$ cat config.mk
export PLATFORM = ihp-sg13g2
export DESIGN_NAME = idelay_tap_cal
export DESIGN_NICKNAME = d
export VERILOG_FILES = /design/src/rtl/idelay_cal_pkg.sv /design/src/rtl/idelay_eye_tracker.sv /design/src/rtl/idelay_tap_cal.sv
export SDC_FILE = /design/constraint.sdc
export NUM_CORES = 1
export LEC_CHECK = 0
export BUFFER_PORTS_ARGS = -buffer_cell sg13g2_buf_2
export CAP_MARGIN = 0
export CORE_MARGIN = 24
export CORE_UTILIZATION = 60
export CTS_BUF_LIST = sg13g2_buf_4
export DETAILED_ROUTE_END_ITERATION = 10
export PLACE_DENSITY = 0.81
export SYNTH_ARGS = -nofsm -noshare
export SYNTH_HDL_FRONTEND = slang
export SYNTH_HIERARCHICAL = 1
export SYNTH_SLANG_ARGS = --single-unit
$ cat constraint.sdc
create_clock -name clk -period 5.6 [get_ports clk]
set_clock_uncertainty 0.15 [all_clocks]
set_input_delay 0.28 -clock clk [delete_from_list [all_inputs] [get_ports clk]]
set_output_delay 0.28 -clock clk [all_outputs]
set_load 0.01 [all_outputs]
$ cat src/rtl/idelay_cal_pkg.sv
`default_nettype none
// ============================================================================
//  Module      : idelay_cal_pkg
//  Description : Shared types and constants for the IDELAY tap calibration
//                controller: tap width, FSM state encoding and a helper that
//                picks the centre tap of a passing window.
//  Revision    : 1.0 - initial release
// ============================================================================
package idelay_cal_pkg;

    localparam int NTAPS = 32;
    localparam int TAP_W = $clog2(NTAPS);

    typedef logic [TAP_W-1:0] tap_t;
    // Lengths need one extra bit so a full-width window (NTAPS) is representable.
    typedef logic [TAP_W:0]   len_t;

    typedef enum logic [3:0] {
        ST_IDLE         = 4'd0,
        ST_WAIT_RDY     = 4'd1,
        ST_LOAD         = 4'd2,
        ST_SETTLE       = 4'd3,
        ST_SAMPLE       = 4'd4,
        ST_EVAL         = 4'd5,
        ST_FINAL_LOAD   = 4'd6,
        ST_FINAL_SETTLE = 4'd7,
        ST_DONE         = 4'd8
    } cal_state_t;

    // Centre of a window, rounding toward the window start for even lengths.
    // Caller guarantees len >= 1.
    function automatic tap_t eye_centre(input tap_t start, input len_t len);
        len_t half;
        half = (len - len_t'(1)) >> 1;
        return tap_t'(len_t'(start) + half);
    endfunction

endpackage
`default_nettype wire

$ cat src/rtl/idelay_eye_tracker.sv
`default_nettype none
// ============================================================================
//  Module      : idelay_eye_tracker
//  Description : Longest-run tracker for the tap sweep. One strobe per tap,
//                in ascending tap order. Keeps the current passing run and the
//                best run seen so far; ties keep the earlier window.
//  Ports       : clk, rst_n      - clock, synchronous active-low reset
//                clear           - drop all run state (sweep restart)
//                strobe, pass    - one tap result, pass=1 for a clean tap
//                tap             - tap the result belongs to
//                best_start/len  - registered best window
//                best_*_nxt      - best window including this cycle's strobe
//  Revision    : 1.0 - initial release
// ============================================================================
module idelay_eye_tracker
    import idelay_cal_pkg::*;
(
    input  logic clk,
    input  logic rst_n,
    input  logic clear,
    input  logic strobe,
    input  logic pass,
    input  tap_t tap,
    output tap_t best_start,
    output len_t best_len,
    output tap_t best_start_nxt,
    output len_t best_len_nxt
);

    tap_t cur_start_q, cur_start_d;
    len_t cur_len_q,   cur_len_d;
    tap_t best_start_q, best_start_d;
    len_t best_len_q,   best_len_d;

    always_comb begin
        cur_start_d  = cur_start_q;
        cur_len_d    = cur_len_q;
        best_start_d = best_start_q;
        best_len_d   = best_len_q;
        if (clear) begin
            cur_start_d  = '0;
            cur_len_d    = '0;
            best_start_d = '0;
            best_len_d   = '0;
        end else if (strobe) begin
            if (pass) begin
                if (cur_len_q == '0) begin
                    cur_start_d = tap;
                end
                cur_len_d = cur_len_q + len_t'(1);
                // Strictly greater: an equal-length later window never replaces.
                if (cur_len_d > best_len_q) begin
                    best_start_d = cur_start_d;
                    best_len_d   = cur_len_d;
                end
            end else begin
                cur_len_d = '0;
            end
        end
    end

    always_ff @(posedge clk) begin
        if (!rst_n) begin
            cur_start_q  <= '0;
            cur_len_q    <= '0;
            best_start_q <= '0;
            best_len_q   <= '0;
        end else begin
            cur_start_q  <= cur_start_d;
            cur_len_q    <= cur_len_d;
            best_start_q <= best_start_d;
            best_len_q   <= best_len_d;
        end
    end

    assign best_start     = best_start_q;
    assign best_len       = best_len_q;
    assign best_start_nxt = best_start_d;
    assign best_len_nxt   = best_len_d;

endmodule
`default_nettype wire

$ cat src/rtl/idelay_tap_cal.sv
`default_nettype none
// ============================================================================
//  Module      : idelay_tap_cal
//  Description : Calibration controller for an IDELAYE2/ODELAYE2 in VAR_LOAD
//                mode. Sweeps every tap, scores it from sample-compare beats,
//                finds the longest passing window and loads its centre.
//  Ports       : clk, rst_n          - clock, synchronous active-low reset
//                start               - 1-cycle request, ignored while busy
//                idelay_rdy          - IDELAYCTRL RDY; low restarts the sweep
//                smp_valid/smp_match - per-beat compare result
//                cntvalueout         - delay element read-back
//                cntvaluein, ld      - delay element load interface
//                busy, done, fail    - status (done/fail are levels)
//                eye_start, eye_len  - best window found
//                cal_tap             - tap finally loaded
//  Revision    : 1.0 - initial release
// ============================================================================
module idelay_tap_cal
    import idelay_cal_pkg::*;
#(
    parameter int SETTLE_CYC  = 8,
    parameter int SAMPLE_CYC  = 16,
    parameter int MIN_EYE     = 3,
    parameter int DEFAULT_TAP = 0
) (
    input  logic             clk,
    input  logic             rst_n,
    input  logic             start,
    input  logic             idelay_rdy,
    input  logic             smp_valid,
    input  logic             smp_match,
    input  logic [TAP_W-1:0] cntvalueout,
    output logic [TAP_W-1:0] cntvaluein,
    output logic             ld,
    output logic             busy,
    output logic             done,
    output logic             fail,
    output logic [TAP_W-1:0] eye_start,
    output logic [TAP_W:0]   eye_len,
    output logic [TAP_W-1:0] cal_tap
);

    localparam int   SETTLE_W    = $clog2(SETTLE_CYC + 1);
    localparam int   SAMPLE_W    = $clog2(SAMPLE_CYC + 1);
    localparam logic [SETTLE_W-1:0] SETTLE_LAST = SETTLE_W'(SETTLE_CYC - 1);
    localparam logic [SAMPLE_W-1:0] SAMPLE_LAST = SAMPLE_W'(SAMPLE_CYC - 1);
    localparam len_t LAST_TAP    = len_t'(NTAPS - 1);
    localparam len_t MIN_EYE_L   = len_t'(MIN_EYE);
    localparam tap_t DEF_TAP     = tap_t'(DEFAULT_TAP);

    cal_state_t          state_q, state_d;
    len_t                tap_q, tap_d;
    logic [SETTLE_W-1:0] settle_cnt_q, settle_cnt_d;
    logic [SAMPLE_W-1:0] sample_cnt_q, sample_cnt_d;
    logic                tap_bad_q, tap_bad_d;
    tap_t                cntvaluein_q, cntvaluein_d;
    logic                ld_q, ld_d;
    logic                busy_q, busy_d;
    logic                done_q, done_d;
    logic                fail_q, fail_d;
    tap_t                eye_start_q, eye_start_d;
    len_t                eye_len_q, eye_len_d;
    tap_t                cal_tap_q, cal_tap_d;

    logic trk_clear, trk_strobe;
    tap_t best_start, best_start_nxt;
    len_t best_len, best_len_nxt;

    idelay_eye_tracker u_tracker (
        .clk            (clk),
        .rst_n          (rst_n),
        .clear          (trk_clear),
        .strobe         (trk_strobe),
        .pass           (~tap_bad_q),
        .tap            (tap_t'(tap_q)),
        .best_start     (best_start),
        .best_len       (best_len),
        .best_start_nxt (best_start_nxt),
        .best_len_nxt   (best_len_nxt)
    );

    always_comb begin
        state_d      = state_q;
        tap_d        = tap_q;
        settle_cnt_d = settle_cnt_q;
        sample_cnt_d = sample_cnt_q;
        tap_bad_d    = tap_bad_q;
        cntvaluein_d = cntvaluein_q;
        done_d       = done_q;
        fail_d       = fail_q;
        eye_start_d  = eye_start_q;
        eye_len_d    = eye_len_q;
        cal_tap_d    = cal_tap_q;
        trk_clear    = 1'b0;
        trk_strobe   = 1'b0;

        if (!idelay_rdy && (state_q inside {ST_LOAD, ST_SETTLE, ST_SAMPLE, ST_EVAL,
                                            ST_FINAL_LOAD, ST_FINAL_SETTLE})) begin
            // Delay line lost its reference: everything measured so far is suspect.
            state_d = ST_WAIT_RDY;
            tap_d   = '0;
            fail_d  = 1'b0;
        end else begin
            case (state_q)
                ST_IDLE: begin
                    if (start) begin
                        state_d = ST_WAIT_RDY;
                        tap_d   = '0;
                        done_d  = 1'b0;
                        fail_d  = 1'b0;
                    end
                end
                ST_WAIT_RDY: begin
                    trk_clear = 1'b1;
                    tap_d     = '0;
                    if (idelay_rdy) begin
                        state_d      = ST_LOAD;
                        cntvaluein_d = '0;
                    end
                end
                ST_LOAD: begin
                    state_d      = ST_SETTLE;
                    settle_cnt_d = '0;
                end
                ST_SETTLE: begin
                    if (settle_cnt_q == SETTLE_LAST) begin
                        if (cntvalueout == cntvaluein_q) begin
                            state_d      = ST_SAMPLE;
                            sample_cnt_d = '0;
                            tap_bad_d    = 1'b0;
                        end else begin
                            state_d      = ST_FINAL_LOAD;
                            fail_d       = 1'b1;
                            cal_tap_d    = DEF_TAP;
                            cntvaluein_d = DEF_TAP;
                            eye_start_d  = best_start;
                            eye_len_d    = best_len;
                        end
                    end else begin
                        settle_cnt_d = settle_cnt_q + 1'b1;
                    end
                end
                ST_SAMPLE: begin
                    if (smp_valid) begin
                        if (!smp_match) begin
                            tap_bad_d = 1'b1;
                        end
                        if (sample_cnt_q == SAMPLE_LAST) begin
                            state_d = ST_EVAL;
                        end else begin
                            sample_cnt_d = sample_cnt_q + 1'b1;
                        end
                    end
                end
                ST_EVAL: begin
                    trk_strobe = 1'b1;
                    if (tap_q == LAST_TAP) begin
                        // Tracker look-ahead includes this last tap's result.
                        eye_start_d = best_start_nxt;
                        eye_len_d   = best_len_nxt;
                        if (best_len_nxt >= MIN_EYE_L) begin
                            cal_tap_d = eye_centre(best_start_nxt, best_len_nxt);
                            fail_d    = 1'b0;
                        end else begin
                            cal_tap_d = DEF_TAP;
                            fail_d    = 1'b1;
                        end
                        cntvaluein_d = cal_tap_d;
                        state_d      = ST_FINAL_LOAD;
                    end else begin
                        tap_d        = tap_q + len_t'(1);
                        cntvaluein_d = tap_t'(tap_q + len_t'(1));
                        state_d      = ST_LOAD;
                    end
                end
                ST_FINAL_LOAD: begin
                    state_d      = ST_FINAL_SETTLE;
                    settle_cnt_d = '0;
                end
                ST_FINAL_SETTLE: begin
                    if (settle_cnt_q == SETTLE_LAST) begin
                        if (cntvalueout != cntvaluein_q) begin
                            fail_d = 1'b1;
                        end
                        state_d = ST_DONE;
                        done_d  = 1'b1;
                    end else begin
                        settle_cnt_d = settle_cnt_q + 1'b1;
                    end
                end
                ST_DONE: begin
                    // A start arriving in the same cycle DONE retires is honoured.
                    if (start) begin
                        state_d = ST_WAIT_RDY;
                        tap_d   = '0;
                        done_d  = 1'b0;
                        fail_d  = 1'b0;
                    end else begin
                        state_d = ST_IDLE;
                    end
                end
                default: begin
                    state_d = ST_IDLE;
                end
            endcase
        end

        ld_d   = (state_d == ST_LOAD) || (state_d == ST_FINAL_LOAD);
        busy_d = (state_d != ST_IDLE) && (state_d != ST_DONE);
    end

    always_ff @(posedge clk) begin
        if (!rst_n) begin
            state_q      <= ST_IDLE;
            tap_q        <= '0;
            settle_cnt_q <= '0;
            sample_cnt_q <= '0;
            tap_bad_q    <= 1'b0;
            cntvaluein_q <= '0;
            ld_q         <= 1'b0;
            busy_q       <= 1'b0;
            done_q       <= 1'b0;
            fail_q       <= 1'b0;
            eye_start_q  <= '0;
            eye_len_q    <= '0;
            cal_tap_q    <= '0;
        end else begin
            state_q      <= state_d;
            tap_q        <= tap_d;
            settle_cnt_q <= settle_cnt_d;
            sample_cnt_q <= sample_cnt_d;
            tap_bad_q    <= tap_bad_d;
            cntvaluein_q <= cntvaluein_d;
            ld_q         <= ld_d;
            busy_q       <= busy_d;
            done_q       <= done_d;
            fail_q       <= fail_d;
            eye_start_q  <= eye_start_d;
            eye_len_q    <= eye_len_d;
            cal_tap_q    <= cal_tap_d;
        end
    end

    assign cntvaluein = cntvaluein_q;
    assign ld         = ld_q;
    assign busy       = busy_q;
    assign done       = done_q;
    assign fail       = fail_q;
    assign eye_start  = eye_start_q;
    assign eye_len    = eye_len_q;
    assign cal_tap    = cal_tap_q;

endmodule
`default_nettype wire
$ cat ihp-sg13g2_excerpts/config.mk
# Some lines of ihp-sg13g2/config.mk
# The design's config.mk overrides what is set with ?=.
export DONT_USE_CELLS += \
sg13g2_lgcp_1 \
sg13g2_sighold \
sg13g2_slgcp_1 \
sg13g2_dfrbp_2
export MIN_ROUTING_LAYER    ?= Metal2
export MAX_ROUTING_LAYER    ?= Metal5
$ cat ihp-sg13g2_excerpts/tech.lef
# Some lines of ihp-sg13g2/lef/sg13g2_tech.lef
LAYER Metal2
  TYPE ROUTING ;
  DIRECTION VERTICAL ;
  PITCH 0.48 ;
  WIDTH 0.20 ;
END Metal2
LAYER Metal3
  TYPE ROUTING ;
  DIRECTION HORIZONTAL ;
  PITCH 0.42 ;
  WIDTH 0.20 ;
END Metal3
LAYER Metal4
  TYPE ROUTING ;
  DIRECTION VERTICAL ;
  PITCH 0.48 ;
  WIDTH 0.20 ;
END Metal4
LAYER Metal5
  TYPE ROUTING ;
  DIRECTION HORIZONTAL ;
  PITCH 0.42 ;
  WIDTH 0.20 ;
END Metal5
# Some lines of ihp-sg13g2/lef/sg13g2_stdcell.lef
SITE CoreSite
  CLASS CORE ;
  SIZE 0.48 BY 3.78 ;
END CoreSite
$ cat ihp-sg13g2_excerpts/setRC.tcl
# Some lines of ihp-sg13g2/setRC.tcl
# Resistance in kohm and capacitance in pF, per um of wire. Final timing uses extracted values instead.
set_layer_rc -layer Metal2 -resistance 2.53519E-03 -capacitance 1.69121E-04
set_layer_rc -layer Metal3 -resistance 1.54329E-03 -capacitance 1.82832E-04
set_layer_rc -layer Metal4 -resistance 6.31424E-04 -capacitance 1.66454E-04
set_layer_rc -layer Metal5 -resistance 6.84051E-04 -capacitance 8.57431E-05
set_wire_rc -signal -resistance 2.07259E-03 -capacitance 1.73072E-04
set_wire_rc -clock -resistance 2.48603E-03 -capacitance 1.44812E-04
$ cat ihp-sg13g2_excerpts/cells.lib
/* Parts of the Liberty data used for synthesis and timing (excerpt, values as in the source).
   Cells: for some kinds of gate, the type with the most total area after synthesis (run 1). Some
   cells of the worst setup path after layout (run 1) are included. Delay tables are given for some
   arcs of that path, cut to the rows and columns near its slews and loads. Of an arc's conditions,
   only those that set its delay on the path are kept. The other tables are samples, cut to their
   first index points. Other cells, attributes and tables are omitted. */
/* ihp-sg13g2/lib/sg13g2_stdcell_typ_1p20V_25C.lib */
library (sg13g2_stdcell_typ_1p20V_25C) {
  delay_model : table_lookup;
  capacitive_load_unit (1,pf);
  leakage_power_unit : "1pW";
  time_unit : "1ns";
  voltage_unit : "1V";
  nom_temperature : 25;
  nom_voltage : 1.2;
  operating_conditions (sg13g2_stdcell_typ_1p20V_25C) {
    process : 1;
    temperature : 25;
    voltage : 1.2;
  }
  power_lut_template (POWER_7x7ds1) {
    variable_1 : input_transition_time;
    variable_2 : total_output_net_capacitance;
  }
  lu_table_template (TIMING_DELAY_7x7ds1) {
    variable_1 : input_net_transition;
    variable_2 : total_output_net_capacitance;
  }
  power_lut_template (passive_POWER_7x1ds1) {
    variable_1 : input_transition_time;
  }
  cell (sg13g2_a21oi_1) {
    area : 9.072;
    cell_leakage_power : 114.477;
    pin (Y) {
      direction : "output";
      function : "!((A1*A2)+B1)";
      max_capacitance : 0.3;
    }
    pin (A1) {
      direction : "input";
      capacitance : 0.00301392;
    }
    pin (A2) {
      direction : "input";
      capacitance : 0.00304949;
    }
    pin (B1) {
      direction : "input";
      capacitance : 0.00287829;
    }
  }
  cell (sg13g2_a22oi_1) {
    area : 10.8486;
    pin (Y) {
      direction : "output";
      function : "!((A1*A2)+(B1*B2))";
      max_capacitance : 0.3;
      timing () {
        related_pin : "B1";
        timing_sense : negative_unate;
        timing_type : combinational;
        when : "(A1 * !A2)";
        cell_fall (TIMING_DELAY_7x7ds1) {
          index_1 ("0.174, 0.3294, 0.6408, 1.263");
          index_2 ("0.001, 0.0234");
          values ( \
            "0.0807496, 0.201356", \
            "0.101953, 0.253105", \
            "0.129183, 0.333669", \
            "0.164868, 0.452975" \
          );
        }
      }
    }
    pin (A1) {
      direction : "input";
      capacitance : 0.00310361;
    }
    pin (A2) {
      direction : "input";
      capacitance : 0.00309569;
    }
    pin (B1) {
      direction : "input";
      capacitance : 0.00303787;
    }
    pin (B2) {
      direction : "input";
      capacitance : 0.00301539;
    }
  }
  cell (sg13g2_and2_1) {
    area : 9.072;
    pin (X) {
      direction : "output";
      function : "(A*B)";
      max_capacitance : 0.3;
      timing () {
        related_pin : "A";
        timing_sense : positive_unate;
        timing_type : combinational;
        cell_rise (TIMING_DELAY_7x7ds1) {
          index_1 ("0.174, 0.3294, 0.6408");
          index_2 ("0.001, 0.0234, 0.039");
          values ( \
            "0.119611, 0.190195, 0.234048", \
            "0.149466, 0.222967, 0.266575", \
            "0.189275, 0.270038, 0.31354" \
          );
        }
      }
    }
    pin (A) {
      direction : "input";
      capacitance : 0.00254256;
    }
    pin (B) {
      direction : "input";
      capacitance : 0.00253612;
    }
  }
  cell (sg13g2_dfrbpq_1) {
    area : 48.9888;
    cell_leakage_power : 510.516;
    pin (Q) {
      direction : "output";
      function : "IQ";
      max_capacitance : 0.3;
    }
    pin (CLK) {
      direction : "input";
      capacitance : 0.00276968;
      internal_power () {
        rise_power (passive_POWER_7x1ds1) {
          index_1 ("0.0186, 0.0966, 0.174");
          values ( \
            "0.0110468, 0.0106605, 0.0106869" \
          );
        }
      }
    }
    pin (D) {
      direction : "input";
      capacitance : 0.00141962;
    }
    pin (RESET_B) {
      direction : "input";
      capacitance : 0.00508666;
    }
    ff (IQ,IQN) {
      clear : "RESET_B'";
      clocked_on : "CLK";
      next_state : "D";
    }
  }
  cell (sg13g2_mux2_1) {
    area : 18.144;
    cell_leakage_power : 246.339;
    pin (X) {
      direction : "output";
      function : "(!S*A0)+(S*A1)";
      max_capacitance : 0.3;
      internal_power () {
        related_pin : "S";
        rise_power (POWER_7x7ds1) {
          index_1 ("0.0186, 0.0966");
          index_2 ("0.001, 0.0234");
          values ( \
            "0.00907677, 0.00945737", \
            "0.00898543, 0.00934673" \
          );
        }
      }
    }
    pin (A0) {
      direction : "input";
      capacitance : 0.00278055;
    }
    pin (A1) {
      direction : "input";
      capacitance : 0.00288461;
    }
    pin (S) {
      direction : "input";
      capacitance : 0.00505031;
    }
  }
  cell (sg13g2_nand4_1) {
    area : 10.8864;
    pin (Y) {
      direction : "output";
      function : "!(A*B*C*D)";
      max_capacitance : 0.3;
      timing () {
        related_pin : "D";
        timing_sense : negative_unate;
        timing_type : combinational;
        cell_fall (TIMING_DELAY_7x7ds1) {
          index_1 ("0.0966, 0.174");
          index_2 ("0.001, 0.0234");
          values ( \
            "0.108794, 0.289985", \
            "0.1265, 0.313436" \
          );
        }
      }
    }
    pin (A) {
      direction : "input";
      capacitance : 0.00287103;
    }
    pin (B) {
      direction : "input";
      capacitance : 0.00301034;
    }
    pin (C) {
      direction : "input";
      capacitance : 0.00302907;
    }
    pin (D) {
      direction : "input";
      capacitance : 0.00299934;
    }
  }
  cell (sg13g2_nor2_1) {
    area : 7.2576;
    cell_leakage_power : 82.9235;
    pin (Y) {
      direction : "output";
      function : "!(A+B)";
      max_capacitance : 0.3;
    }
    pin (A) {
      direction : "input";
      capacitance : 0.00304068;
    }
    pin (B) {
      direction : "input";
      capacitance : 0.00291906;
    }
  }
  cell (sg13g2_nor2_2) {
    area : 10.8864;
    pin (Y) {
      direction : "output";
      function : "!(A+B)";
      max_capacitance : 0.3;
      timing () {
        related_pin : "A";
        timing_sense : negative_unate;
        timing_type : combinational;
        cell_rise (TIMING_DELAY_7x7ds1) {
          index_1 ("0.0186, 0.0966, 0.174, 0.3294");
          index_2 ("0.001, 0.0234, 0.039");
          values ( \
            "0.0393946, 0.106203, 0.15156", \
            "0.0627281, 0.136898, 0.183051", \
            "0.0745904, 0.16073, 0.209575", \
            "0.0886413, 0.198483, 0.254663" \
          );
        }
      }
    }
    pin (A) {
      direction : "input";
      capacitance : 0.00580332;
    }
    pin (B) {
      direction : "input";
      capacitance : 0.00560432;
    }
  }
  cell (sg13g2_o21ai_1) {
    area : 9.072;
    cell_leakage_power : 126.64;
    pin (Y) {
      direction : "output";
      function : "!((A1+A2)*B1)";
      max_capacitance : 0.3;
      timing () {
        related_pin : "A2";
        timing_sense : negative_unate;
        timing_type : combinational;
        cell_fall (TIMING_DELAY_7x7ds1) {
          index_1 ("0.0186, 0.0966");
          index_2 ("0.001, 0.0234");
          values ( \
            "0.0393224, 0.133673", \
            "0.0625656, 0.168741" \
          );
        }
      }
    }
    pin (A1) {
      direction : "input";
      capacitance : 0.00337155;
    }
    pin (A2) {
      direction : "input";
      capacitance : 0.0033406;
    }
    pin (B1) {
      direction : "input";
      capacitance : 0.00320963;
    }
  }
  cell (sg13g2_or3_1) {
    area : 12.7008;
    pin (X) {
      direction : "output";
      function : "(A+B+C)";
      max_capacitance : 0.3;
      timing () {
        related_pin : "C";
        timing_sense : positive_unate;
        timing_type : combinational;
        cell_fall (TIMING_DELAY_7x7ds1) {
          index_1 ("0.0966, 0.174");
          index_2 ("0.0234, 0.039");
          values ( \
            "0.216676, 0.254781", \
            "0.241043, 0.27962" \
          );
        }
      }
    }
    pin (A) {
      direction : "input";
      capacitance : 0.00259423;
    }
    pin (B) {
      direction : "input";
      capacitance : 0.00252763;
    }
    pin (C) {
      direction : "input";
      capacitance : 0.00240308;
    }
  }
}
### Word-level counts from Yosys, hierarchy flattened

Cells that the tools add are included.
Widths: inputs -> output; s select.

* logic and storage cells: 152
* output and inout bits: 25
* input bits: 11
* register bits: 67

* eq/ne operators: 29
* reductions and logical operators: 29
* $lt $le $gt $ge: 2
* bitwise operators: 3
* add/sub/neg operators: 6
* muxes and demuxes: 66

Operator list (number)
* $mux 5: 18
* $mux 6: 10
* $pmux 4 s9: 1
* $mux 4: 8
* $pmux 5 s2: 3
* $eq 4x3->1 const B: 6
* $pmux 6 s3: 1
* $mux 1: 17
* $pmux 5 s3: 1
* $ne 2x2->1 const B: 7
* $add 6x1->6 const B: 2
* $eq 4x2->1 const B: 3
* $ne 2x1->1 const B: 6
* $pmux 6 s2: 1
* $reduce_and 6->1: 2
* $reduce_and 5->1: 2
* $reduce_or 2->1: 5
* $pmux 4 s2: 1
* $reduce_bool 2->1: 4
* $reduce_bool 4->1: 2
* $reduce_and 7->1: 1
* $eq 6x5->1 const B: 1
* $ge 6x2->1 const B: 1
* $gt 6x6->1: 1
* other kinds (25): 31

### Depth between registers and ports, before layout

Gate-level depths: netlist (run 1).

* depth in word-level cells: 11
* depth in mapped cells: 23
* depth with buffers taken out: 17

### Cells and area by module

Netlist (run 1), hierarchy kept.

By module, submodules not included
* idelay_tap_cal: cells an instance 354, area an instance 5209.0 µm², sequential area each 2204.5 µm², instances 1
* idelay_eye_tracker: cells an instance 193, area an instance 2848.5 µm², sequential area each 1077.8 µm², instances 1

### Least setup slack after synthesis (run 1)

OpenSTA, ideal clock, no wires.

* path kind: register -> register
* start point: reg state_q[0]
* end point: reg cal_tap_q[4], in the netlist cal_tap[4]
* clock period less this slack: 2952 ps
* stages on the path, launching flop included: 23
* path slack: 2648 ps
* path buffers: 6
* data arrival time: 2673 ps
* data required time: 5321 ps
* setup time: 129 ps
* cells stage by stage: dfrbpq_1 > buf_4 > inv_2 > nor2_2 > nand2_1 > buf_1 > nor2_1 > buf_1 > and2_1 > buf_4 > nand4_1 > or3_1 > buf_8 > nand2_2 > mux2_1 > buf_4 > nor2_2 > o21ai_1 > a221oi_1 > a22oi_1 > a221oi_1 > nor2b_1 > o21ai_1

* word-level cells in the longest chain between the ends: 11
* elaborated cells on any way between the ends: 29
* classes of those cells: 2 x add/sub; 1 x order compare; 10 x eq/ne; 11 x mux; 1 x bitwise; 4 x reduce/logical

RTL lines
* start, declared: line idelay_tap_cal.sv:51 `cal_state_t state_q, state_d;`
* start signal, assigned: line idelay_tap_cal.sv:228 `state_q <= state_d;`
* $eq 4x2->1, or another cell as far along: line idelay_tap_cal.sv:97 `if (!idelay_rdy && (state_q inside {ST_LOAD, ST_SETTLE, ST_SAMPLE, ST_EVAL,`
* $reduce_bool 6->1: line idelay_tap_cal.sv:97
* $logic_and 1x1->1: line idelay_tap_cal.sv:97
* $mux 1 (*): line idelay_tap_cal.sv:97
* via trk_strobe: line idelay_tap_cal.sv:65 `logic trk_clear, trk_strobe;`
* $mux 6 (*): line idelay_eye_tracker.sv:45 `end else if (strobe) begin`
* $mux 6 (*): line idelay_eye_tracker.sv:40 `if (clear) begin`
* via best_len_nxt[2]: line idelay_tap_cal.sv:67 `len_t best_len, best_len_nxt;`
* $sub 6x1->6: line idelay_cal_pkg.sv:34 `half = (len - len_t'(1)) >> 1;`
* $add 5x5->5: line idelay_cal_pkg.sv:35 `return tap_t'(len_t'(start) + half);`
* $mux 5 (*): line idelay_tap_cal.sv:161 `if (best_len_nxt >= MIN_EYE_L) begin`
* $mux 5 (*): line idelay_tap_cal.sv:157 `if (tap_q == LAST_TAP) begin`
* $pmux 5 s2 (*): line idelay_tap_cal.sv:104 `case (state_q)`
* end signal, assigned: line idelay_tap_cal.sv:240 `cal_tap_q <= cal_tap_d;`
* end, declared: line idelay_tap_cal.sv:63 `tap_t cal_tap_q, cal_tap_d;`

Mark *: on every way through the listed nets, which the timed path passes. The rest lies on a longest branch. The select of a mux whose other input is x is not followed.
A chain may end at the register's enable or synchronous reset.

### Worst setup path in the final report (run 1)

* start point: reg state_q[1]
* end point: reg cntvaluein_q[4], in the netlist cntvaluein[4]

* word-level cells in the longest chain between the ends: 11
* elaborated cells on any way between the ends: 29
* classes of those cells: 2 x add/sub; 1 x order compare; 10 x eq/ne; 11 x mux; 1 x bitwise; 4 x reduce/logical

RTL lines
* $eq 4x2->1, or another cell as far along: line idelay_tap_cal.sv:97
* $reduce_bool 6->1: line idelay_tap_cal.sv:97
* $logic_and 1x1->1: line idelay_tap_cal.sv:97
* $mux 1 (*): line idelay_tap_cal.sv:97
* via trk_strobe: line idelay_tap_cal.sv:65
* $mux 6 (*): line idelay_eye_tracker.sv:45
* $mux 6 (*): line idelay_eye_tracker.sv:40
* via best_len_nxt[2]: line idelay_tap_cal.sv:67
* $sub 6x1->6: line idelay_cal_pkg.sv:34
* $add 5x5->5: line idelay_cal_pkg.sv:35
* $mux 5 (*): line idelay_tap_cal.sv:161
* $mux 5 (*): line idelay_tap_cal.sv:157
* $pmux 5 s3 (*): line idelay_tap_cal.sv:104
* end signal, assigned: line idelay_tap_cal.sv:233 `cntvaluein_q <= cntvaluein_d;`
* end, declared: line idelay_tap_cal.sv:56 `tap_t cntvaluein_q, cntvaluein_d;`

Mark *: on every way through the listed nets, which the timed path passes. The rest lies on a longest branch.

### Cells and area after synthesis (run 1), for the excerpt's cell types

Cells by type
* dfrbpq_1: number 67, total area 3282.2 µm²
* mux2_1: number 34, total area 616.9 µm²
* a21oi_1: number 49, total area 444.5 µm²
* nor2_1: number 59, total area 428.2 µm²
* o21ai_1: number 45, total area 408.2 µm²
* and2_1: number 18, total area 163.3 µm²
* a22oi_1: number 8, total area 86.8 µm²
* nand4_1: number 6, total area 65.3 µm²
* nor2_2: number 5, total area 54.4 µm²
* or3_1: number 2, total area 25.4 µm²
* types not in the excerpt (27): number 254, total area 2482.1 µm²
* total: number 547, total area 8057.4 µm²

### Worst setup path after layout (run 1), arc by arc

Loads are pin plus wire capacitance. Wire resistance can move a delay away from a plain table lookup.

* path kind: register -> register
* launch clock arrival: 0.2786 ns

Arc by arc
* dfrbpq_1: arc CLK to Q, edge in and out rise to fall, input wire delay 0.0000 ns, input transition 0.0395 ns, output load 0.0330 pF, arc delay 0.2401 ns, output arrival 0.5188 ns
* nor2_1: arc B to Y, edge in and out fall to rise, input wire delay 0.0009 ns, input transition 0.1067 ns, output load 0.0179 pF, arc delay 0.1711 ns, output arrival 0.6907 ns
* nand2_1: arc B to Y, edge in and out rise to fall, input wire delay 0.0002 ns, input transition 0.1694 ns, output load 0.0216 pF, arc delay 0.1843 ns, output arrival 0.8752 ns
* nor2_1: arc B to Y, edge in and out fall to rise, input wire delay 0.0003 ns, input transition 0.1509 ns, output load 0.0371 pF, arc delay 0.3062 ns, output arrival 1.1817 ns
* and2_1: arc A to X, edge in and out rise to rise, input wire delay 0.0004 ns, input transition 0.3187 ns, output load 0.0302 pF, arc delay 0.2397 ns, output arrival 1.4218 ns
* nand4_1: arc D to Y, edge in and out rise to fall, input wire delay 0.0003 ns, input transition 0.1323 ns, output load 0.0103 pF, arc delay 0.1932 ns, output arrival 1.6153 ns
* or3_1: arc C to X, edge in and out fall to fall, input wire delay 0.0001 ns, input transition 0.1525 ns, output load 0.0339 pF, arc delay 0.2598 ns, output arrival 1.8753 ns
* nand2_2: arc A to Y, edge in and out fall to rise, input wire delay 0.0002 ns, input transition 0.1241 ns, output load 0.0351 pF, arc delay 0.1155 ns, output arrival 1.9910 ns
* mux2_1: arc S to X, edge in and out rise to fall, input wire delay 0.0006 ns, input transition 0.1004 ns, output load 0.0083 pF, arc delay 0.1944 ns, output arrival 2.1860 ns
* buf_1: arc A to X, edge in and out fall to fall, input wire delay 0.0000 ns, input transition 0.0489 ns, output load 0.0421 pF, arc delay 0.1627 ns, output arrival 2.3487 ns
* nor2_2: arc A to Y, edge in and out fall to rise, input wire delay 0.0005 ns, input transition 0.1351 ns, output load 0.0042 pF, arc delay 0.0800 ns, output arrival 2.4293 ns
* o21ai_1: arc A2 to Y, edge in and out rise to fall, input wire delay 0.0000 ns, input transition 0.0538 ns, output load 0.0040 pF, arc delay 0.0633 ns, output arrival 2.4926 ns
* a221oi_1: arc A2 to Y, edge in and out fall to rise, input wire delay 0.0000 ns, input transition 0.0477 ns, output load 0.0258 pF, arc delay 0.3514 ns, output arrival 2.8440 ns
* a22oi_1: arc B1 to Y, edge in and out rise to fall, input wire delay 0.0004 ns, input transition 0.3748 ns, output load 0.0093 pF, arc delay 0.1649 ns, output arrival 3.0094 ns
* a221oi_1: arc A2 to Y, edge in and out fall to rise, input wire delay 0.0001 ns, input transition 0.1220 ns, output load 0.0036 pF, arc delay 0.1793 ns, output arrival 3.1887 ns
* nor2b_1: arc A to Y, edge in and out rise to fall, input wire delay 0.0000 ns, input transition 0.1191 ns, output load 0.0114 pF, arc delay 0.0849 ns, output arrival 3.2737 ns
* o21ai_1: arc A1 to Y, edge in and out fall to rise, input wire delay 0.0001 ns, input transition 0.0601 ns, output load 0.0041 pF, arc delay 0.1042 ns, output arrival 3.3779 ns

* data arrival time: 3.3779 ns
* data required time: 5.6000 ns
* path slack: 2.2221 ns

==> impl_metrics.tcl, run 1 <==
set metrics [dict create \
    status "finished with violations" \
    violations "fanout limit" \
    relSlewSlack 0.8263 \
    cts_max_level 4 \
    hold_path.class "input port to flip-flop" \
    worstRegToRegCells 16 \
    max_freq_mhz 296.0 \
    clock_latency_ns 0.29 \
    synth_seq_cells 67 \
    drc 0 \
    vias_per_cell 6.000 \
    crit_type "flip-flop to flip-flop" \
    power.density_nw_per_um2 104.0 \
    clockBufferDepth 2 \
    dr.pass1.iters 5 \
    synth_top_area_frac 0.4074 \
    rsz0062_at_grt "false" \
    ys_types 37 \
    antenna_found_initial 0 \
    setup_tns_ns 0 \
    leakage_nw 294.1 \
    multi_input_area_um2 4277 \
    clock-sinks 67 \
    tightest_slew_ns 0.4356 \
    synth_area_um2 8058 \
    crit_end "cntvaluein[4]" \
    clkSlewWorstSetupHoldPaths_ns 0.04 \
    wl_metal3_mm 6.763 \
    synth_area_leaders "dfrbpq_1, mux2_1, a21oi_1" \
    start_util 0.6142 \
    gp_congestion 0.4817 \
    path_max_fanout 8 \
    timing.final.hold_violations 0 \
    cp-startpoint "state_q[1]" \
    ys_seq_area_frac 0.4074 \
    taps 0 \
    dieArea_um2 26860 \
    ff2ff_setup_slack_ns 2.22 \
    slew_violations 0 \
    vias 4050 \
    ir_drop_uv 2134 \
    ys_warn_count 4 \
    cts_hold_buf 0 \
    nets 675 \
    die_y_um 163.9 \
    dr_wl_metal4_um 629 \
    drive_gt1_frac 0.09778 \
    setup_viol 0 \
    grt_pass1_vias 4199 \
    ys.flop_type "dfrbpq_1" \
    ios 36 \
    critPathCaptureType "flip-flop" \
    layout_min_cycle_time_ns 3.378 \
    ant_nets 0 \
    grt-ovfl-total 0 \
    tritoncts "done" \
    cts_resized 0 \
    grt_pass1_wl_mm 25.09 \
    areaGrowthSynthToFinish_pct 11.98 \
    dp_hpwl_mm 12.17 \
    worst_r2r_endpoint "cntvaluein[4]" \
    grt_max_degree 17 \
    num_rows 30 \
    syn_area_per_cell_um2 14.73 \
    postSynthCellCount 547 \
    yosysTopAreaCell "dfrbpq_1" \
    period_share 0.6032 \
    drt-initial-drc-count 358 \
    dieWidth_um 163.9 \
    final_core_util 0.6878 \
    grtUsageTotal 0.08054 \
    clockRootBuffer "buf_4" \
    crit_required_ns 5.60 \
    coreArea_um2 13120 \
    numCtsBuffers 17 \
    port_buffers 35 \
    diodes 0 \
    fillers 659 \
    reg2reg_from "state_q[1]" \
    drv_fanout 1 \
    seq_area_um2 3282 \
    start_kind "flip-flop" \
    wl_metal2_mm 7.829 \
    crit_arrival_ns 3.38 \
    postCtsSetupRepairBufs 0 \
    wl_per_cell_um 22.56 \
    routed_wl_mm 15.23 \
    total_power_mw 0.9386 \
    cap_violations 0 \
]
==> flip-flops by register name, indices dropped and copies added, names as in the netlist, 5 cells and up <==
| signal | flops |
|---|---|
| cal_tap | 5 |
| cntvaluein | 5 |
| eye_len | 6 |
| eye_start | 5 |
| sample_cnt_q | 5 |
| tap_q | 6 |
| u_tracker/best_len | 6 |
| u_tracker/best_start | 5 |
| u_tracker/cur_len_q | 6 |
| u_tracker/cur_start_q | 5 |
==> stage by stage <==
stage / instance area (um^2) / hold WS [ns] / setup slack (ns) / instances
2_1_floorplan: 8529 / 0.1201 / 2.648 / 612
6_report: 9023 / 0.07948 / 2.222 / 675
3_5_place_dp: 8705 / 0.1368 / 2.324 / 645
5_1_grt: 9023 / 0.04185 / 1.950 / 675
4_1_cts: 9023 / 0.06288 / 2.317 / 675
3_3_place_gp: 8705 / 0.1392 / 2.506 / 645
==> routing by layer <==
layer,share of wire,global-route usage,vias to the layer above
Metal1,-,-,2105
Metal2,0.51,0.2037,1820
Metal3,0.44,0.1249,123
Metal4,0.041,0.002719,2
Metal5,0.00046,0,-
==> placed cells by master (no fill, tap or decap), types with 3 or more instances in the layout <==
cell / n
mux2_1: 34
nor2_1: 59
and2_1: 18
buf_4: 17
a21oi_1: 49
xor2_1: 9
buf_1: 29
a22oi_1: 8
nor3_1: 32
and3_1: 4
nand2_1: 55
nand4_1: 6
nor2b_1: 11
nor2_2: 5
dfrbpq_1: 67
o21ai_1: 45
a221oi_1: 8
nand2b_1: 20
tiehi: 67
a21o_1: 3
nand3_1: 19
buf_2: 35
nand3b_1: 4
xnor2_1: 17
inv_1: 36
==> worst min path at each step <==
stage | start | end | slack (ns) | depth (start not counted)
floorplan | tap_q[5] | tap_q[5] | 0.12 | 2
global placement | eye_start[4] | eye_start[4] | 0.14 | 2
detailed placement | tap_q[5] | tap_q[5] | 0.14 | 2
CTS | smp_match | tap_bad_q | 0.06 | 3
global route | smp_match | tap_bad_q | 0.04 | 3
finish | smp_match | tap_bad_q | 0.08 | 3
==> report_power, final <==
part	switching [mW]	internal (mW)
logic	0.0343	0.0140
clock network	0.120	0.117
registers	0.00202	0.651
total	0.156	0.782
==> cells by family after synthesis <==
group	synth area share
simple gates	0.2680
compound gates	0.1394
flops	0.4074
buf+inv	0.06012
mux	0.07656
xor+xnor	0.04684
other cells	0.001801
==> cell usage after synthesis (8+ instances only) <==
| cell | count |
|---|---|
| a21oi_1 | 49 |
| a221oi_1 | 8 |
| a22oi_1 | 8 |
| and2_1 | 18 |
| buf_1 | 12 |
| buf_4 | 9 |
| dfrbpq_1 | 67 |
| inv_1 | 23 |
| mux2_1 | 34 |
| nand2_1 | 55 |
| nand2b_1 | 20 |
| nand3_1 | 19 |
| nor2_1 | 59 |
| nor2b_1 | 11 |
| nor3_1 | 32 |
| o21ai_1 | 45 |
| xnor2_1 | 17 |
| xor2_1 | 9 |
==> critical path: stages (launching register included) <==
cell,delay (ns)
dfrbpq_1,0.24
nor2_1,0.17
nand2_1,0.18
nor2_1,0.31
and2_1,0.24
nand4_1,0.19
or3_1,0.26
nand2_2,0.12
mux2_1,0.19
buf_1,0.16
nor2_2,0.08
o21ai_1,0.06
a221oi_1,0.35
a22oi_1,0.16
a221oi_1,0.18
nor2b_1,0.08
o21ai_1,0.10
==> layout make-up <==
class | instances | area share
clock buffer | 17 | 0.02735
clock inverter | 13 | 0.007842
inverter | 24 | 0.01468
multi-input combinational | 423 | 0.4740
sequential | 67 | 0.3638
tie | 67 | 0.05389
timing repair buffer | 64 | 0.05852
(Power assumes the default switching activity.)
==> inputs of run 2 (changes only) <==
--- a/config.mk
+++ b/config.mk
@@ -8,10 +8,10 @@
 export BUFFER_PORTS_ARGS = -buffer_cell sg13g2_buf_2
 export CAP_MARGIN = 0
 export CORE_MARGIN = 24
-export CORE_UTILIZATION = 60
+export CORE_UTILIZATION = 56
 export CTS_BUF_LIST = sg13g2_buf_4
 export DETAILED_ROUTE_END_ITERATION = 10
-export PLACE_DENSITY = 0.81
+export PLACE_DENSITY = 0.8
 export SYNTH_ARGS = -nofsm -noshare
 export SYNTH_HDL_FRONTEND = slang
 export SYNTH_HIERARCHICAL = 1
==> constraint.sdc (replaced) <==
create_clock -name clk -period 2.9 [get_ports clk]
set_clock_uncertainty 0.15 [all_clocks]
set_input_delay 0.145 -clock clk [delete_from_list [all_inputs] [get_ports clk]]
set_output_delay 0.145 -clock clk [all_outputs]
set_load 0.01 [all_outputs]
==> run 2 against run 1 <==
- the flow still finishes with violations (fanout limit)
- clock power rose by 96%
- core utilization fell by 2.5 points
- routed wire length rose by 3.0%
- die area rose by 5.0%
- non-clock buffer count rose by 22
- cell area rose by 2.9%
- via count rose by 2.9%
- first-iteration DRC count fell by 40%
- cell count rose by 3.3%
- global-route usage fell by 0.53 points
==> impl_metrics.tcl, run 2 (synthesis results as in run 1) <==
set metrics [dict create \
    status "finished with violations" \
    violations "fanout limit" \
    final_cells 697 \
    final_cell_mix "dfrbpq_1, tiehi, nor2_1" \
    grt_max_degree 17 \
    cp_num_buf_inv 5 \
    use_metal4 0.002219 \
    critPathCaptureType "flip-flop" \
    num_rows 31 \
    tritoncts "done" \
    crit_type "flip-flop to flip-flop" \
    slew_violations 0 \
    top_usage_layer "Metal2" \
    ant_nets 0 \
    path_max_fanout 8 \
    clock-sinks 67 \
    drive_gt1_frac 0.1162 \
    dieWidth_um 168.0 \
    period_share 0.9539 \
    crit_arrival_ns 2.76 \
    relSlewSlack 0.8758 \
    clock_latency_ns 0.29 \
    dp_hpwl_mm 12.09 \
    port_buffers 35 \
    vias 4166 \
    metal3_usage 0.1143 \
    dieArea_um2 28210 \
    gp_congestion 0.5118 \
    dr.pass1.iters 5 \
    routed_wl_mm 15.68 \
    grtUsagemetal2 0.1936 \
    coreArea_um2 14010 \
    taps 0 \
    critical_path.slowest_cell "dfrbpq_1" \
    cpPeakStageDelay_ns 0.20 \
    total_power_mw 1.823 \
    crit_required_ns 2.90 \
    drc 0 \
    cap_violations 0 \
    start_kind "flip-flop" \
    grtUsageTotal 0.07524 \
    drt-initial-drc-count 214 \
    clockBufferDepth 2 \
    drv_fanout 1 \
    setup_tns_ns 0 \
    numCtsBuffers 17 \
    timing.final.hold_violations 0 \
    leakage_nw 338.1 \
    grt_pass1_vias 4166 \
    clockRootBuffer "buf_4" \
    antenna_found_initial 0 \
    die_y_um 168.0 \
    hold_ws_ns 0.09675 \
    grt_pass1_wl_mm 25.07 \
    start_util 0.5753 \
    cp_top_family "simple AND/OR/NAND/NOR gates" \
    power.density_nw_per_um2 196.2 \
    max_freq_mhz 361.5 \
    nets 697 \
    wl_per_cell_um 22.50 \
    crit_chain "inv_2, nor2_2, nand2_2, nor2_2, and2_1, buf_2, nand3_1, or2_2, buf_1, a21oi_1, nor3_1, buf_1, nor2_1, o21ai_1, a221oi_1, buf_2, a22oi_1, a221oi_1, nor2b_1, o21ai_1" \
    layout_min_cycle_time_ns 2.766 \
    cts_max_level 4 \
    vias_per_cell 5.977 \
    diodes 0 \
    hold_path.class "input port to flip-flop" \
    setup_viol 0 \
    place_inst 654 \
    areaGrowthSynthToFinish_pct 15.27 \
    ir_drop_uv 4580 \
    ios 36 \
    grt-ovfl-total 0 \
    clkSlewWorstSetupHoldPaths_ns 0.04 \
    tightest_slew_ns 0.3113 \
]
run 2: layout make-up:
type / count / area [um^2]
fillers: 691 / 4717
repair buffers: 86 / 753.0
multi-input cells: 423 / 4316
inverters: 24 / 132.5
flip-flops and latches: 67 / 3282
clock inverters: 13 / 70.76
clock buffers: 17 / 246.8
tie cells: 67 / 486.3
run 2: path summary, 6_finish.rpt:
kind	start	to	slack (ns)	depth (start not counted)
setup / recovery	state_q[0]	cal_tap[4]	0.13	20
hold / removal	start	fail	0.1	5
hold reg to reg	eye_start[4]	eye_start[4]	0.15	2
setup reg to reg	state_q[0]	cal_tap[4]	0.13	20
run 2: per-stage QoR:
stage / cell area, um^2 / setup WS [ns] / util
2_1_floorplan: 8535 / 0.03083 / -
3_3_place_gp: 8774 / 0.1416 / 0.6265
3_5_place_dp: 8774 / -0.004514 / 0.6265
4_1_cts: 9188 / 0.002719 / 0.6560
5_1_grt: 9288 / -0.08877 / 0.6632
6_report: 9288 / 0.1338 / 0.6632
run 2: metal layers:
layer,up-vias,share of wire,routed length (um)
Metal1,2153,-,-
Metal2,1848,0.51,7973
Metal3,155,0.43,6692
Metal4,10,0.062,975
Metal5,-,0.0025,39
run 2: timing repair:
action	in CTS	in global routing
hold endpoints to repair	5	1
setup buffers	3	5
endpoints found under the setup margin	2	11
resized for setup	1	10
pin swaps	1	7
hold buffers	4	1
run 2: worst register-to-register path, stage by stage (launching register included):
cell and delay [ns]:
dfrbpq_1 0.20, inv_2 0.08, nor2_2 0.09, nand2_2 0.07, nor2_2 0.09, and2_1 0.12, buf_2 0.11, nand3_1 0.12
or2_2 0.18, buf_1 0.10, a21oi_1 0.13, nor3_1 0.08, buf_1 0.15, nor2_1 0.09, o21ai_1 0.09, a221oi_1 0.19
buf_2 0.16, a22oi_1 0.09, a221oi_1 0.18, nor2b_1 0.08, o21ai_1 0.09
run 2: report_power, final:
part / internal (mW) / total (mW) / switching [mW]
Combinational: 0.0301 / 0.0990 / 0.0688
Sequential: 1.26 / 1.26 / 0.00377
Clock: 0.227 / 0.464 / 0.237
==> inputs of run 3 (changes only) <==
--- a/config.mk
+++ b/config.mk
@@ -5,12 +5,12 @@
 export SDC_FILE = /design/constraint.sdc
 export NUM_CORES = 1
 export LEC_CHECK = 0
-export BUFFER_PORTS_ARGS = -buffer_cell sg13g2_buf_2
 export CAP_MARGIN = 0
 export CORE_MARGIN = 24
-export CORE_UTILIZATION = 56
+export CORE_UTILIZATION = 59
 export CTS_BUF_LIST = sg13g2_buf_4
 export DETAILED_ROUTE_END_ITERATION = 10
+export DONT_BUFFER_PORTS = 1
 export PLACE_DENSITY = 0.8
 export SYNTH_ARGS = -nofsm -noshare
 export SYNTH_HDL_FRONTEND = slang
==> run 3 against run 2 <==
- the flow still finishes with violations (fanout limit)
- die area fell by 3.6%
- core utilization rose by 1.5 points
- combinational power fell by 8.1%
- sequential share of layout area rose by 1.2 points
- clock power barely moved
- global-route usage rose by 0.31 points
- non-clock buffer count fell by 32
- count of clock-buffer cells in the layout did not move
- cell area fell by 3.4%
- maximum frequency rose by 2.5%
- register-to-register slack improved by 0.07 ns
==> impl_metrics.tcl, run 3 (synthesis results as in run 1) <==
set metrics [dict create \
    power.density_nw_per_um2 202.2 \
    ios 36 \
    crit_arrival_ns 2.71 \
    pwr-share-comb 0.050 \
    start_kind "flip-flop" \
    clockRootBuffer "buf_4" \
    crit_type "flip-flop to flip-flop" \
    routed_wl_mm 15.56 \
    swShare 0.1683 \
    coreArea_um2 13230 \
    pwr-share-seq 0.695 \
    cap_violations 0 \
    slew_violations 0 \
    period_share 0.9308 \
    max_freq_mhz 370.5 \
    path_max_fanout 8 \
    hold_path.class "input port to flip-flop" \
    final_cells 665 \
    hold_ws_ns 0.02534 \
    critPathCaptureType "flip-flop" \
    intPower_mw 1.509 \
    port_buffers 0 \
    grt_pass1_vias 3965 \
    drc 0 \
    status "finished with violations" \
    clock-sinks 67 \
    dieArea_um2 27180 \
    dr_wl_metal4_mm 1.141 \
    place_inst 616 \
    setup_viol 0 \
    p_sw_mw 0.3054 \
    relSlewSlack 0.8686 \
    total_power_mw 1.815 \
    grt_pass1_wl_mm 24.31 \
    dr.pass1.iters 4 \
    die_y_um 164.9 \
    fillers 643 \
    tritoncts "done" \
    timing.final.hold_violations 0 \
    cts_max_level 4 \
    violations "fanout limit" \
    clkSlewWorstSetupHoldPaths_ns 0.04 \
    leakage_nw 308.1 \
    vias_per_cell 6.290 \
    drt-initial-drc-count 319 \
    drv_fanout 1 \
    areaGrowthSynthToFinish_pct 11.39 \
    final_core_util 0.6786 \
    ir_drop_uv 2864 \
    clock_latency_ns 0.30 \
    antenna_found_initial 0 \
    ant_nets 0 \
    taps 0 \
    numCtsBuffers 17 \
    grt-ovfl-total 0 \
    drive_gt1_frac 0.06165 \
    p_clk_frac 0.255 \
    diodes 0 \
    dieWidth_um 164.9 \
    gp_congestion 0.4996 \
    wl_per_cell_um 23.40 \
    crit_required_ns 2.91 \
    grtUsageTotal 0.07836 \
    vias 4183 \
    start_util 0.6092 \
    final_cell_mix "dfrbpq_1, tiehi, nor2_1" \
    nets 665 \
    clockBufferDepth 2 \
    tightest_slew_ns 0.3296 \
    dp_hpwl_mm 11.94 \
    grt_max_degree 22 \
    wl_metal3_mm 6.798 \
    num_rows 30 \
    wl_metal2_mm 7.621 \
    layout_min_cycle_time_ns 2.699 \
]
run 3: area by class of cell:
class                   instances  area [um^2]  area share
repair buffers                 54        459.0     0.05114
multi-input cells             423         4298      0.4789
flip-flops and latches         67         3282      0.3657
clock inverters                13        70.76    0.007884
clock buffers                  17        246.8     0.02749
inverters                      24        132.5     0.01476
tie cells                      67        486.3     0.05417
run 3: power groups by stage:
| stage | combinational (mW) | clock [mW] | sequential (mW) |
|---|---|---|---|
| after CTS | 0.0862 | 0.468 | 1.26 |
| after floorplan | 0.0657 | 0 | 1.28 |
| after global placement | 0.0762 | 0 | 1.28 |
| final | 0.0910 | 0.462 | 1.26 |
| after global routing | 0.101 | 0.513 | 1.26 |
| after detailed placement | 0.0784 | 0 | 1.28 |
run 3: what timing repair did:
item / CTS / global route
endpoints found under the hold margin: 33 / 1
setup buffers: 0 / 10
endpoints found under the setup margin: 0 / 11
hold buffers: 5 / 1
resized for setup: 0 / 7
run 3: worst paths after layout:
check / slack (ns) / from / depth (start not counted) / end
worst max register to register: 0.20 / state_q[0] / 18 / cal_tap[4]
worst min register to register: 0.16 / tap_q[5] / 2 / tap_q[5]
worst min-delay path: 0.03 / idelay_rdy / 3 / done
worst max-delay path: 0.20 / state_q[0] / 18 / cal_tap[4]
run 3: layer usage:
metal / track usage / share of wire
Metal5: 0 / 0
Metal4: 0.004218 / 0.073
Metal3: 0.1178 / 0.44
Metal2: 0.2015 / 0.49
run 3: stage by stage:
stage               setup slack [ns]  instance area, um^2  setup TNS, ns
floorplan                    0.03083                 8535              0
global placement              0.1544                 8435              0
detailed placement           0.04430                 8435              0
CTS                          0.02062                 8834              0
global route              -0.0008449                 8976     -0.0008449
finish                        0.2006                 8976              0
run 3: worst max-delay path, stage by stage (launching register included):
cell and delay (ns):
dfrbpq_1 0.20, inv_2 0.08, nor2_2 0.08, nand2_2 0.06
nor2_1 0.10, buf_2 0.14, nand2_1 0.10, nor3_1 0.10
mux2_1 0.13, mux2_1 0.17, nor2b_1 0.08, mux2_2 0.21
nor4_2 0.22, mux2_1 0.21, nor2_1 0.06, a22oi_1 0.09
a221oi_1 0.18, nor2b_1 0.09, o21ai_1 0.10
